### src/rtl/tt_uio_arb_pkg.sv
// Shared types for the two-requester UIO pad arbiter.
// State encoding, direction constants and the latched transaction.
package tt_uio_arb_pkg;

  typedef enum logic [1:0] {
    ST_IDLE   = 2'd0,
    ST_TURN   = 2'd1,
    ST_DRIVE  = 2'd2,
    ST_SAMPLE = 2'd3
  } arb_state_t;

  localparam logic DIR_READ  = 1'b0;
  localparam logic DIR_WRITE = 1'b1;

  typedef struct packed {
    logic       owner;
    logic       dir;
    logic [7:0] data;
  } xact_t;

  function automatic logic [1:0] owner_onehot(
    input logic owner
  );
    return owner ? 2'b10 : 2'b01;
  endfunction

endpackage

### src/rtl/uio_rr_pick.sv
// Two-way round-robin pick: a lone requester wins, a tie goes to
// the requester not granted last. Ports: valid, last -> grant, sel, any.
module uio_rr_pick (
  input  logic [1:0] valid,
  input  logic       last,
  output logic [1:0] grant,
  output logic       sel,
  output logic       any
);

  always_comb begin
    grant = 2'b00;
    unique case (1'b1)
      (valid == 2'b11): grant = last ? 2'b01 : 2'b10;
      (valid == 2'b01): grant = 2'b01;
      (valid == 2'b10): grant = 2'b10;
      default:          grant = 2'b00;
    endcase
  end

  assign sel = grant[1];
  assign any = |grant;

endmodule

### src/rtl/tt_uio_arbiter.sv
// Arbitrates two requesters onto a bidirectional 8-bit pad bus with
// turnaround gaps. Ports: clk, rst_n, ena, req_*, rsp_*, uio_in/out/oe.
module tt_uio_arbiter
  import tt_uio_arb_pkg::*;
#(
  parameter int HOLD_CYCLES = 2,
  parameter int TURN_CYCLES = 1
) (
  input  logic        clk,
  input  logic        rst_n,
  input  logic        ena,
  input  logic [1:0]  req_valid,
  input  logic [1:0]  req_write,
  input  logic [15:0] req_wdata,
  output logic [1:0]  req_ready,
  output logic [1:0]  rsp_valid,
  output logic [7:0]  rsp_rdata,
  input  logic [7:0]  uio_in,
  output logic [7:0]  uio_out,
  output logic [7:0]  uio_oe
);

  localparam logic [3:0] HOLD_LD = 4'(HOLD_CYCLES);
  localparam logic [3:0] TURN_LD = 4'(TURN_CYCLES);
  localparam bit HAS_TURN = (TURN_CYCLES > 0);

  arb_state_t state;
  logic [3:0] cnt;
  logic       last_dir;
  logic       last_grant;
  xact_t      cur;

  logic [1:0] grant;
  logic       sel;
  logic       any;
  logic       idle_open;
  logic       accept;
  logic       last_cyc;
  xact_t      nxt;

  uio_rr_pick u_pick (
    .valid (req_valid),
    .last  (last_grant),
    .grant (grant),
    .sel   (sel),
    .any   (any)
  );

  assign idle_open = rst_n & ena
                   & (state == ST_IDLE);
  assign req_ready = idle_open ? grant : 2'b00;
  assign accept    = idle_open & any;
  assign last_cyc  = (cnt == 4'd1);

  always_comb begin
    nxt       = '0;
    nxt.owner = sel;
    nxt.dir   = req_write[sel];
    nxt.data  = sel ? req_wdata[15:8]
                    : req_wdata[7:0];
  end

  always_ff @(posedge clk) begin
    if (!rst_n) begin
      state      <= ST_IDLE;
      cnt        <= '0;
      last_dir   <= DIR_READ;
      last_grant <= 1'b1;
      cur        <= '0;
      uio_oe     <= '0;
      uio_out    <= '0;
      rsp_valid  <= '0;
      rsp_rdata  <= '0;
    end else if (!ena) begin
      // abort: drop the bus, forget the
      // direction so the next write turns
      state     <= ST_IDLE;
      cnt       <= '0;
      last_dir  <= DIR_READ;
      uio_oe    <= '0;
      uio_out   <= '0;
      rsp_valid <= '0;
    end else begin
      rsp_valid <= '0;
      unique case (state)
        ST_IDLE: begin
          if (accept) begin
            cur        <= nxt;
            last_grant <= sel;
            last_dir   <= nxt.dir;
            if (HAS_TURN &&
                nxt.dir != last_dir) begin
              state <= ST_TURN;
              cnt   <= TURN_LD;
            end else if (nxt.dir) begin
              state   <= ST_DRIVE;
              cnt     <= HOLD_LD;
              uio_oe  <= 8'hFF;
              uio_out <= nxt.data;
            end else begin
              state <= ST_SAMPLE;
              cnt   <= HOLD_LD;
            end
          end
        end
        ST_TURN: begin
          if (last_cyc) begin
            cnt <= HOLD_LD;
            if (cur.dir) begin
              state   <= ST_DRIVE;
              uio_oe  <= 8'hFF;
              uio_out <= cur.data;
            end else begin
              state <= ST_SAMPLE;
            end
          end else begin
            cnt <= cnt - 4'd1;
          end
        end
        ST_DRIVE, ST_SAMPLE: begin
          if (last_cyc) begin
            state     <= ST_IDLE;
            cnt       <= '0;
            uio_oe    <= '0;
            uio_out   <= '0;
            rsp_valid <= owner_onehot(cur.owner);
            if (state == ST_SAMPLE)
              rsp_rdata <= uio_in;
          end else begin
            cnt <= cnt - 4'd1;
          end
        end
      endcase
    end
  end

endmodule
### config.mk
export PLATFORM = asap7
export DESIGN_NAME = tt_uio_arbiter
export DESIGN_NICKNAME = d
export VERILOG_FILES = /design/src/rtl/tt_uio_arb_pkg.sv /design/src/rtl/uio_rr_pick.sv /design/src/rtl/tt_uio_arbiter.sv
export SDC_FILE = /design/constraint.sdc
export NUM_CORES = 1
export LEC_CHECK = 0
export ABC_AREA = 0
export BUFFER_PORTS_ARGS = -buffer_cell BUFx4_ASAP7_75t_R
export CAP_MARGIN = 15
export CORE_ASPECT_RATIO = 0.8
export CORE_MARGIN = 1
export CORE_UTILIZATION = 50
export CORNER = TC
export CTS_CLUSTER_SIZE = 8
export DETAILED_ROUTE_END_ITERATION = 8
export PLACE_DENSITY = 0.86
export SETUP_SLACK_MARGIN = 15.0
export SLEW_MARGIN = 20
export SYNTH_ARGS = -nofsm -noshare
export SYNTH_HDL_FRONTEND = slang
export SYNTH_SLANG_ARGS = --single-unit
export TNS_END_PERCENT = 50
### constraint.sdc
# times in ps, capacitances in fF
create_clock -name clk -period 800 [get_ports clk]
set_clock_uncertainty 15 [all_clocks]
set_input_delay 80 -clock clk [delete_from_list [all_inputs] [get_ports clk]]
set_output_delay 80 -clock clk [all_outputs]
set_load 2 [all_outputs]
==> results.txt, run 1 <==
Worst hold endpoint = rsp_valid[0]
Die width = 10.4 um
FP Rows = 24
WL M3 = 203 um
H-tree Lvls = 2
Initial Util = 0.523
Pwr dens = 3340 nW/um^2
Critical path type = reg -> reg
Final Cycle Share = 0.543
Final std cells w/o fill = 327
Gr ovfl total = 0
Crit path arrival time = 465 ps
Actual slew at the worst max-slew pin = 194 ps
Hold Slack = 36.9 ps
Antenna-violating nets left = 0
Core box area = 54.2 um^2
Finish-stage setup viols = 0
Seq/Total Area, Yosys = 0.380
TritonCTS Buffers = 5
Simple-Gate Fraction of Synth Area = 0.221
Yosys cell types = 26
Drt pass-1 iters = 2
Reg-to-reg startpoint = state[0]
Hold Path Origin = cur[9]
Boundary pin count = 59
Worst hold stages = 1
Largest net degree at the start of global routing = 25
R2R Setup Slk = 366 ps
Critical-path maximum fanout = 24
Worst skew pair latency = 53 ps
M4 routed WL = 70 um
Final WL = 509 um
FILL cells = 278
Final Power = 0.117 mW
Cell accounting for the most synthesized area = DFFHQNx1
Setup crit start kind = register
Final Hold Violating Endpoints = 0
CTS resizes = 0
Synthesized cell area = 28.4 um^2
Largest cells by area after synthesis = DFFHQNx1, OA211x2, AO21x1, NAND2x1, INVx1
Avg Cell Area, Syn = 0.120 um^2
# diodes = 0
Crit. End Element = register
Leak = 35.7 nW
Outcome = finished, final reports clean
Syn_nets = 267
XOR/XNOR Fraction of Synth Area = 0.00565
Vias in the first global route = 1,955
Post-CTS setup buffers = 0
Min Clock Period, post-route = 434 ps
Syn Inst Count = 236
Port-buffer cells = 58
Root Driver = BUFx2
CTS Buffer Depth = 2
Placed cells = 319
FMAX = 2.30 GHz
Gpl congestion = 0.506
Layout cell share with drive strength beyond 1 = 0.455
Multi-input gate area = 14.3 um^2
Reg-to-reg endpoint = uio_out[2]
Global-route wire length before repair = 861 um
Reg area = 10.8 um^2
Synth cell count leaders = DFFHQNx1, INVx1, OA211x2
Clock transition at path regs = 37 ps
DRC violations left = 0
Area grow syn2layout = 23.0%
TritonCTS clock tree = done
Max-cap violation count = 0
GRT Resource Usage Total = 0.0713
Yosys top cell area share = 0.380
Peak supply drop = 1.39 mV
Via count = 2,078
Post-route M2 wirelength = 213 um
Finished Core Util = 0.644
Iter 0 DRT Violations = 46
Most common cell in the netlist = DFFHQNx1
RSZ-0062 raised after global routing = no
CTS hold repair buffers = 0
Die ar. = 91.1 um^2
Synth async-reset ratio = 0
Prevailing post-synth register cell = DFFHQNx1
Max Slew Vio Count = 0
Layout net count = 309
Worst slew margin = 0.392
Hold Path Class = reg -> reg
Synth warn = 1
Via density = 6.35
Worst EP required = 831 ps
Reg2Reg Depth = 5
Adder-cell area share of the yosys netlist = 0
Setup TNS = 0 ps
Routed len/inst = 1.56 um
CTS sink cnt = 37
Main combinational cell family by area after synthesis = compound AO/OA/AOI/OAI gates
Post-synthesis compound-gate area fraction = 0.277
#FFs+latches synth = 37
Die Height = 8.74 um
HPWL Detailed = 393 um
per-stage QoR:
step	setup WS (ps)	instance area [um^2]
after floorplan	484	28.4
after global placement	376	33.9
after detailed placement	369	33.9
after CTS	369	34.9
after global routing	351	34.9
final	366	34.9
worst max path at each step:
stage                        start    endpoint  cells past startpoint
after floorplan                ena  uio_out[0]                      7
after global placement    state[0]  uio_out[2]                      5
after detailed placement  state[0]  uio_out[2]                      5
after CTS                 state[0]  uio_out[2]                      5
after global routing      state[0]  uio_out[1]                      5
final                     state[0]  uio_out[2]                      5
flip-flops by register name, indices dropped and copies added (netlist names):
signal,count
cur,10
rsp_rdata,8
last_dir,1
cnt,4
rsp_valid,2
uio_out,8
state,2
uio_oe,1
last_grant,1
cells by family (layout without fill, tap and decap cells):
family | after synthesis | in the layout
AOI/OAI and AO/OA | 74 | 74
and+or+nand+nor | 67 | 67
buffers and inverters | 57 | 100
DFF | 37 | 37
xor gates and xnor gates | 1 | 1
power breakdown:
part / leakage (nW) / switching (mW) / internal (mW)
registers: 8.15 / 0.00193 / 0.0564
logic: 26.2 / 0.00806 / 0.0101
clock network: 1.27 / 0.0188 / 0.0215
total: 35.7 / 0.0288 / 0.0879
metal layers:
metal | global-route usage | share of wire
M2 | 0.172 | 0.42
M3 | 0.113 | 0.40
M4 | 0.0387 | 0.14
M5 | 0.0298 | 0.041
M6 | 0 | 0
M7 | 0 | 0
worst max-delay path: stages (launching register included):
cell and delay, ps:
DFFHQNx1 133, AND4x2 72, OAI21x1 72, NAND2x2 60, AND5x1 50, AO21x2 19
placed cells by master (no fill, tap or decap):
cell,netlist,layout
AND2x2,11,11
AND3x1,7,7
AND4x2,1,1
AND5x1,8,8
AO21x1,22,22
AO21x2,8,8
AO221x1,1,1
AO32x1,1,1
AOI211x1,1,1
AOI21x1,1,1
BUFx2,19,5
BUFx24,0,1
BUFx4,0,58
BUFx4f,0,1
DFFHQNx1,37,37
INVx1,33,33
INVx2,1,1
INVx3,0,1
NAND2x1,20,20
NAND2x2,2,2
NOR2x1,11,11
OA211x2,30,30
OA21x2,6,6
OAI21x1,4,4
OR2x2,1,1
OR3x1,4,4
OR4x1,2,2
XNOR2x2,1,1
area by class of cell:
class,instances,share of cell area
multi-input cells,142,0.410
flip-flops and latches,37,0.309
repair buffers,58,0.170
inverters,34,0.0430
well taps,48,0.0401
clock buffers,7,0.0263
clock inverters,1,0.00209
No activity file was read; power rests on OpenSTA's default activity.
==> run 2, diff against run 1 <==
==> constraint.sdc (replaced) <==
# times in ps, capacitances in fF
create_clock -name clk -period 454 [get_ports clk]
set_clock_uncertainty 15 [all_clocks]
set_input_delay 45.4 -clock clk [delete_from_list [all_inputs] [get_ports clk]]
set_output_delay 45.4 -clock clk [all_outputs]
set_load 2 [all_outputs]
==> run 2 against run 1 <==
Final cell count up 0.31%. Clock power up 17%. Largest power group unchanged. Combinational power up 81%. Critical path type unchanged. First-iteration DRC count up 30%.
==> results.txt, run 2 (same netlist as run 1, synthesis figures left out) <==
DRC violations left = 0
CTS Buffer Depth = 2
TritonCTS Buffers = 5
Crit path arrival time = 367 ps
Gpl congestion = 0.514
Buf/Inv on CP = 0
CTS resizes = 0
Critical path type = reg -> reg
Setup crit start kind = register
Final Hold Violating Endpoints = 0
Min Clock Period, post-route = 340 ps
Multi-input gate area = 14.3 um^2
Comb power frac = 0.181
GRT Resource Usage Total = 0.0723
Global-route wire length before repair = 866 um
Reg area = 10.8 um^2
CP startpoint = last_grant
Internal power = 0.132 mW
Layout cell share with drive strength beyond 1 = 0.457
Die width = 10.4 um
Sequential share of power = 0.560
Largest regs = cur: 10 flops, rsp_rdata: 8 flops, uio_out: 8 flops
Leak = 35.3 nW
Layout net count = 311
TritonCTS clock tree = done
Actual slew at the worst max-slew pin = 191 ps
Switch Pwr = 0.0498 mW
Root Driver = BUFx2
RSZ-0062 raised after global routing = no
Switching Fraction = 0.274
Finish-stage setup viols = 0
Via count = 2,177
Largest net degree at the start of global routing = 25
H-tree Lvls = 2
Die ar. = 91.1 um^2
Die Height = 8.74 um
Clock power frac = 0.258
FMAX = 2.94 GHz
Antenna-violating nets left = 0
Vias in the first global route = 1,974
Reg-to-reg startpoint = last_grant
Critical-path maximum fanout = 12
Pwr dens = 5250 nW/um^2
Max-cap violation count = 0
Outcome = finished, final reports clean
Max incr delay on CP = 91 ps
Max Slew Vio Count = 0
Finished Core Util = 0.638
Iter 0 DRT Violations = 60
Most frequent cells in the layout = BUFx4, DFFHQNx1, INVx1
Worst EP required = 481 ps
Setup TNS = 0 ps
Gr ovfl total = 0
Worst skew pair latency = 53 ps
CTS sink cnt = 37
Final std cells w/o fill = 328
Hold Path Origin = uio_in[5]
Most flops, register = cur
Routed len/inst = 1.59 um
Worst slew margin = 0.403
Final WL = 520 um
Hold Path Class = in -> reg
CTS hold repair buffers = 0
Final Cycle Share = 0.749
FILL cells = 288
Port-buffer cells = 58
Commonest non-fill, non-tap cell in the layout = BUFx4
Placed cells = 321
Crit. End Element = register
CP cell instances = OAI21x1 -> AO21x1 -> AO221x1 -> AND5x1 -> AO21x2
Drt pass-1 iters = 3
Post-CTS setup buffers = 0
Area grow syn2layout = 22.0%
HPWL Detailed = 405 um
Top delay family on crit path = compound AO/OA/AOI/OAI gates
Worst path slowest cell = DFFHQNx1
Clock transition at path regs = 37 ps
Peak supply drop = 1.67 mV
Core box area = 54.2 um^2
Via density = 6.64
# diodes = 0
Boundary pin count = 59
FP Rows = 24
Largest register FFs = 10
Initial Util = 0.523
-- run 2: changes by cell type in the layout (fill, tap and decap cells not counted) --
cell	delta
BUFx2	+1
BUFx24	-1
BUFx3	+2
BUFx4f	-1
INVx3	-1
INVx5	+1
-- run 2: power groups by stage --
stage	sequential, mW	clock [mW]	combinational, mW
floorplan	0.106	0	0.0243
global placement	0.106	0	0.0327
detailed placement	0.106	0	0.0330
CTS	0.102	0.0471	0.0330
global route	0.102	0.0497	0.0345
finish	0.102	0.0470	0.0330
-- run 2: layout make-up --
class                      instances  share of cell area
clock buffer                       6              0.0126
clock inverter                     1             0.00295
timing repair buffer              60               0.176
inverter                          34              0.0434
tap                               48              0.0404
sequential                        37               0.312
multi-input combinational        142               0.413
-- run 2: metal layers --
layer | wire length (um) | global-route usage | vias up
M7 | 0 | 0 | -
M6 | 0 | 0 | 0
M5 | 23 | 0.0317 | 0
M4 | 77 | 0.0392 | 24
M3 | 208 | 0.112 | 155
M2 | 210 | 0.176 | 1111
M1 | - | - | 887
-- run 2: final timing paths --
path / endpoint / slack [ps] / depth (start not counted)
worst max-delay path: uio_out[7] / 114 / 5
worst min-delay path: rsp_rdata[5] / 10 / 2
worst max register to register: uio_out[7] / 114 / 5
worst min register to register: rsp_valid[0] / 37 / 1
-- run 2: metrics by stage --
stage               cell area [um^2]  setup slack, ps  power, mW  hold slack, ps
global route                    34.6              106      0.186            6.41
global placement                34.1             99.3      0.139            38.9
detailed placement              34.1             93.1      0.139            39.1
finish                          34.6              114      0.182            9.91
CTS                             34.6              116      0.182            9.42
floorplan                       28.4              148      0.130            38.0
-- run 2: worst register-to-register path: cells and delay by family (launching register included) --
kind / cells / stage delay (ps)
flip-flops: 1 / 91
AO/OA/AOI/OAI: 4 / 172
AND/OR/NAND/NOR: 1 / 51
==> run 3, diff against run 2 <==
--- a/config.mk
+++ b/config.mk
@@ -10,7 +10,7 @@
 export CAP_MARGIN = 15
 export CORE_ASPECT_RATIO = 0.8
 export CORE_MARGIN = 1
-export CORE_UTILIZATION = 50
+export CORE_UTILIZATION = 48
 export CORNER = TC
 export CTS_CLUSTER_SIZE = 8
 export DETAILED_ROUTE_END_ITERATION = 8
==> constraint.sdc (replaced) <==
# times in ps, capacitances in fF
create_clock -name clk -period 300 [get_ports clk]
set_clock_uncertainty 15 [all_clocks]
set_input_delay 30 -clock clk [delete_from_list [all_inputs] [get_ports clk]]
set_output_delay 30 -clock clk [all_outputs]
set_load 2 [all_outputs]
==> run 3 against run 2 <==
Combinational power up 74%. Routed wire length up 6.7%. Non-clock buffer count up 19. Worst setup slack worse by 110 ps. Clock-buffer cell count up 1. Power up 56%.
==> results.txt, run 3 (same netlist as run 1, synthesis figures left out) <==
FP Rows = 25
Outcome = finished, final reports clean
Max Slew Vio Count = 0
H-tree Lvls = 2
Drt pass-1 iters = 4
Clock power frac = 0.255
Final WL = 555 um
Max-cap violation count = 0
CTS resizes = 0
Finish-stage setup viols = 0
CP cell instances = AND4x2 -> OA21x2 -> AND3x1 -> AO221x1 -> BUFx6f -> AND5x2 -> AO21x2
Setup crit start kind = register
Area grow syn2layout = 33.0%
Final Cycle Share = 0.975
Critical-path maximum fanout = 9
# diodes = 0
Sequential share of power = 0.543
Gr ovfl total = 0
Worst slew margin = 0.695
Vias in the first global route = 2,070
Final Power = 0.283 mW
Initial Util = 0.493
Clock transition at path regs = 33 ps
Buf/Inv on CP = 1
Post-CTS setup buffers = 0
Peak supply drop = 2.16 mV
Internal power = 0.208 mW
Most frequent cells in the layout = BUFx4, DFFHQNx1, INVx1
Critical path type = reg -> reg
Min Clock Period, post-route = 293 ps
Port-buffer cells = 58
Actual slew at the worst max-slew pin = 97.5 ps
Antenna-violating nets left = 0
TritonCTS Buffers = 5
Core box area = 57.6 um^2
Die ar. = 94.1 um^2
Switching Fraction = 0.267
Final Hold Violating Endpoints = 0
Leak = 38.5 nW
Die width = 10.6 um
Top delay family on crit path = simple AND/OR/NAND/NOR gates
FMAX = 3.42 GHz
Worst path slowest cell = DFFHQNx1
Global-route wire length before repair = 930 um
Root Driver = BUFx2
DRC violations left = 0
Pre-CTS setup slack = 9.75 ps
TritonCTS clock tree = done
Max incr delay on CP = 61 ps
Largest register FFs = 10
Iter 0 DRT Violations = 84
Crit path arrival time = 318 ps
Largest regs = cur: 10 flops, rsp_rdata: 8 flops, uio_out: 8 flops
Die Height = 8.88 um
Pwr dens = 7500 nW/um^2
RSZ-0062 raised after global routing = yes
Commonest non-fill, non-tap cell in the layout = BUFx4
Via count = 2,216
Switch Pwr = 0.0756 mW
Worst skew pair latency = 52 ps
HPWL Detailed = 426 um
Via density = 6.35
Reg area = 10.8 um^2
Worst EP required = 325 ps
Layout net count = 330
Boundary pin count = 59
Comb power frac = 0.202
Most flops, register = cur
Routed len/inst = 1.59 um
Hold Path Class = in -> reg
GRT Resource Usage Total = 0.0755
Gpl congestion = 0.522
FILL cells = 295
CTS sink cnt = 37
CTS Buffer Depth = 2
Final WS setup = 7.43 ps
Layout cell share with drive strength beyond 1 = 0.518
Crit. End Element = register
Multi-input gate area = 15.7 um^2
Largest net degree at the start of global routing = 25
## run 3: cell count changes in the layout (fill, tap and decap cells not counted)
cell / change
BUFx2: +9
BUFx6f: +2
BUFx4f: +1
BUFx3: +8
AND5x1: -8
INVx5: -1
AND5x2: +8
## run 3: path summary, 6_finish.rpt
path                  start      endpoint  slack, ps  depth (start not counted)
setup / recovery   state[0]    uio_out[6]          7                          7
hold / removal    uio_in[6]  rsp_rdata[6]         14                          3
setup reg to reg   state[0]    uio_out[6]          7                          7
hold reg to reg      cur[9]  rsp_valid[0]         38                          1
## run 3: power by group through the flow
stage	Combinational (mW)	Clock, mW	Sequential [mW]
final	0.0573	0.0721	0.154
after global routing	0.0596	0.0761	0.154
after CTS	0.0571	0.0719	0.154
after detailed placement	0.0550	0	0.160
after global placement	0.0543	0	0.160
after floorplan	0.0387	0	0.160
## run 3: layout make-up
class                      count  share of cell area
tap                           50              0.0386
sequential                    37               0.286
timing repair buffer          79               0.205
clock buffer                   7              0.0147
inverter                      34              0.0398
multi-input combinational    142               0.416
## run 3: per-stage QoR
step / utilization / cell area, um^2 / TNS (ps) / std cells / hold WS (ps)
floorplan: - / 29.8 / -15.8 / 236 / 26.1
global placement: 0.634 / 36.5 / 0 / 333 / 38.7
detailed placement: 0.634 / 36.5 / 0 / 333 / 38.9
CTS: 0.655 / 37.7 / 0 / 349 / 13.5
global route: 0.655 / 37.7 / 0 / 349 / 10.9
finish: 0.655 / 37.7 / 0 / 349 / 14.0
## run 3: repair_timing
item / 4_1_cts / 5_1_grt
hold endpoints to repair: 10 / 0
cloned: 0 / 0
endpoints found under the setup margin: 8 / 16
hold buffers: 9 / 0
## run 3: routing by layer
metal,wire [um],up-vias,global-route usage
M1,-,925,-
M2,235,1129,0.181
M3,238,136,0.131
M4,60,26,0.0317
M5,21,0,0.0275
M6,0,0,0
M7,0,-,0
## run 3: tightest hold or removal path: stages
cell     delay, ps
BUFx2           15
BUFx4           24
OA211x2         31
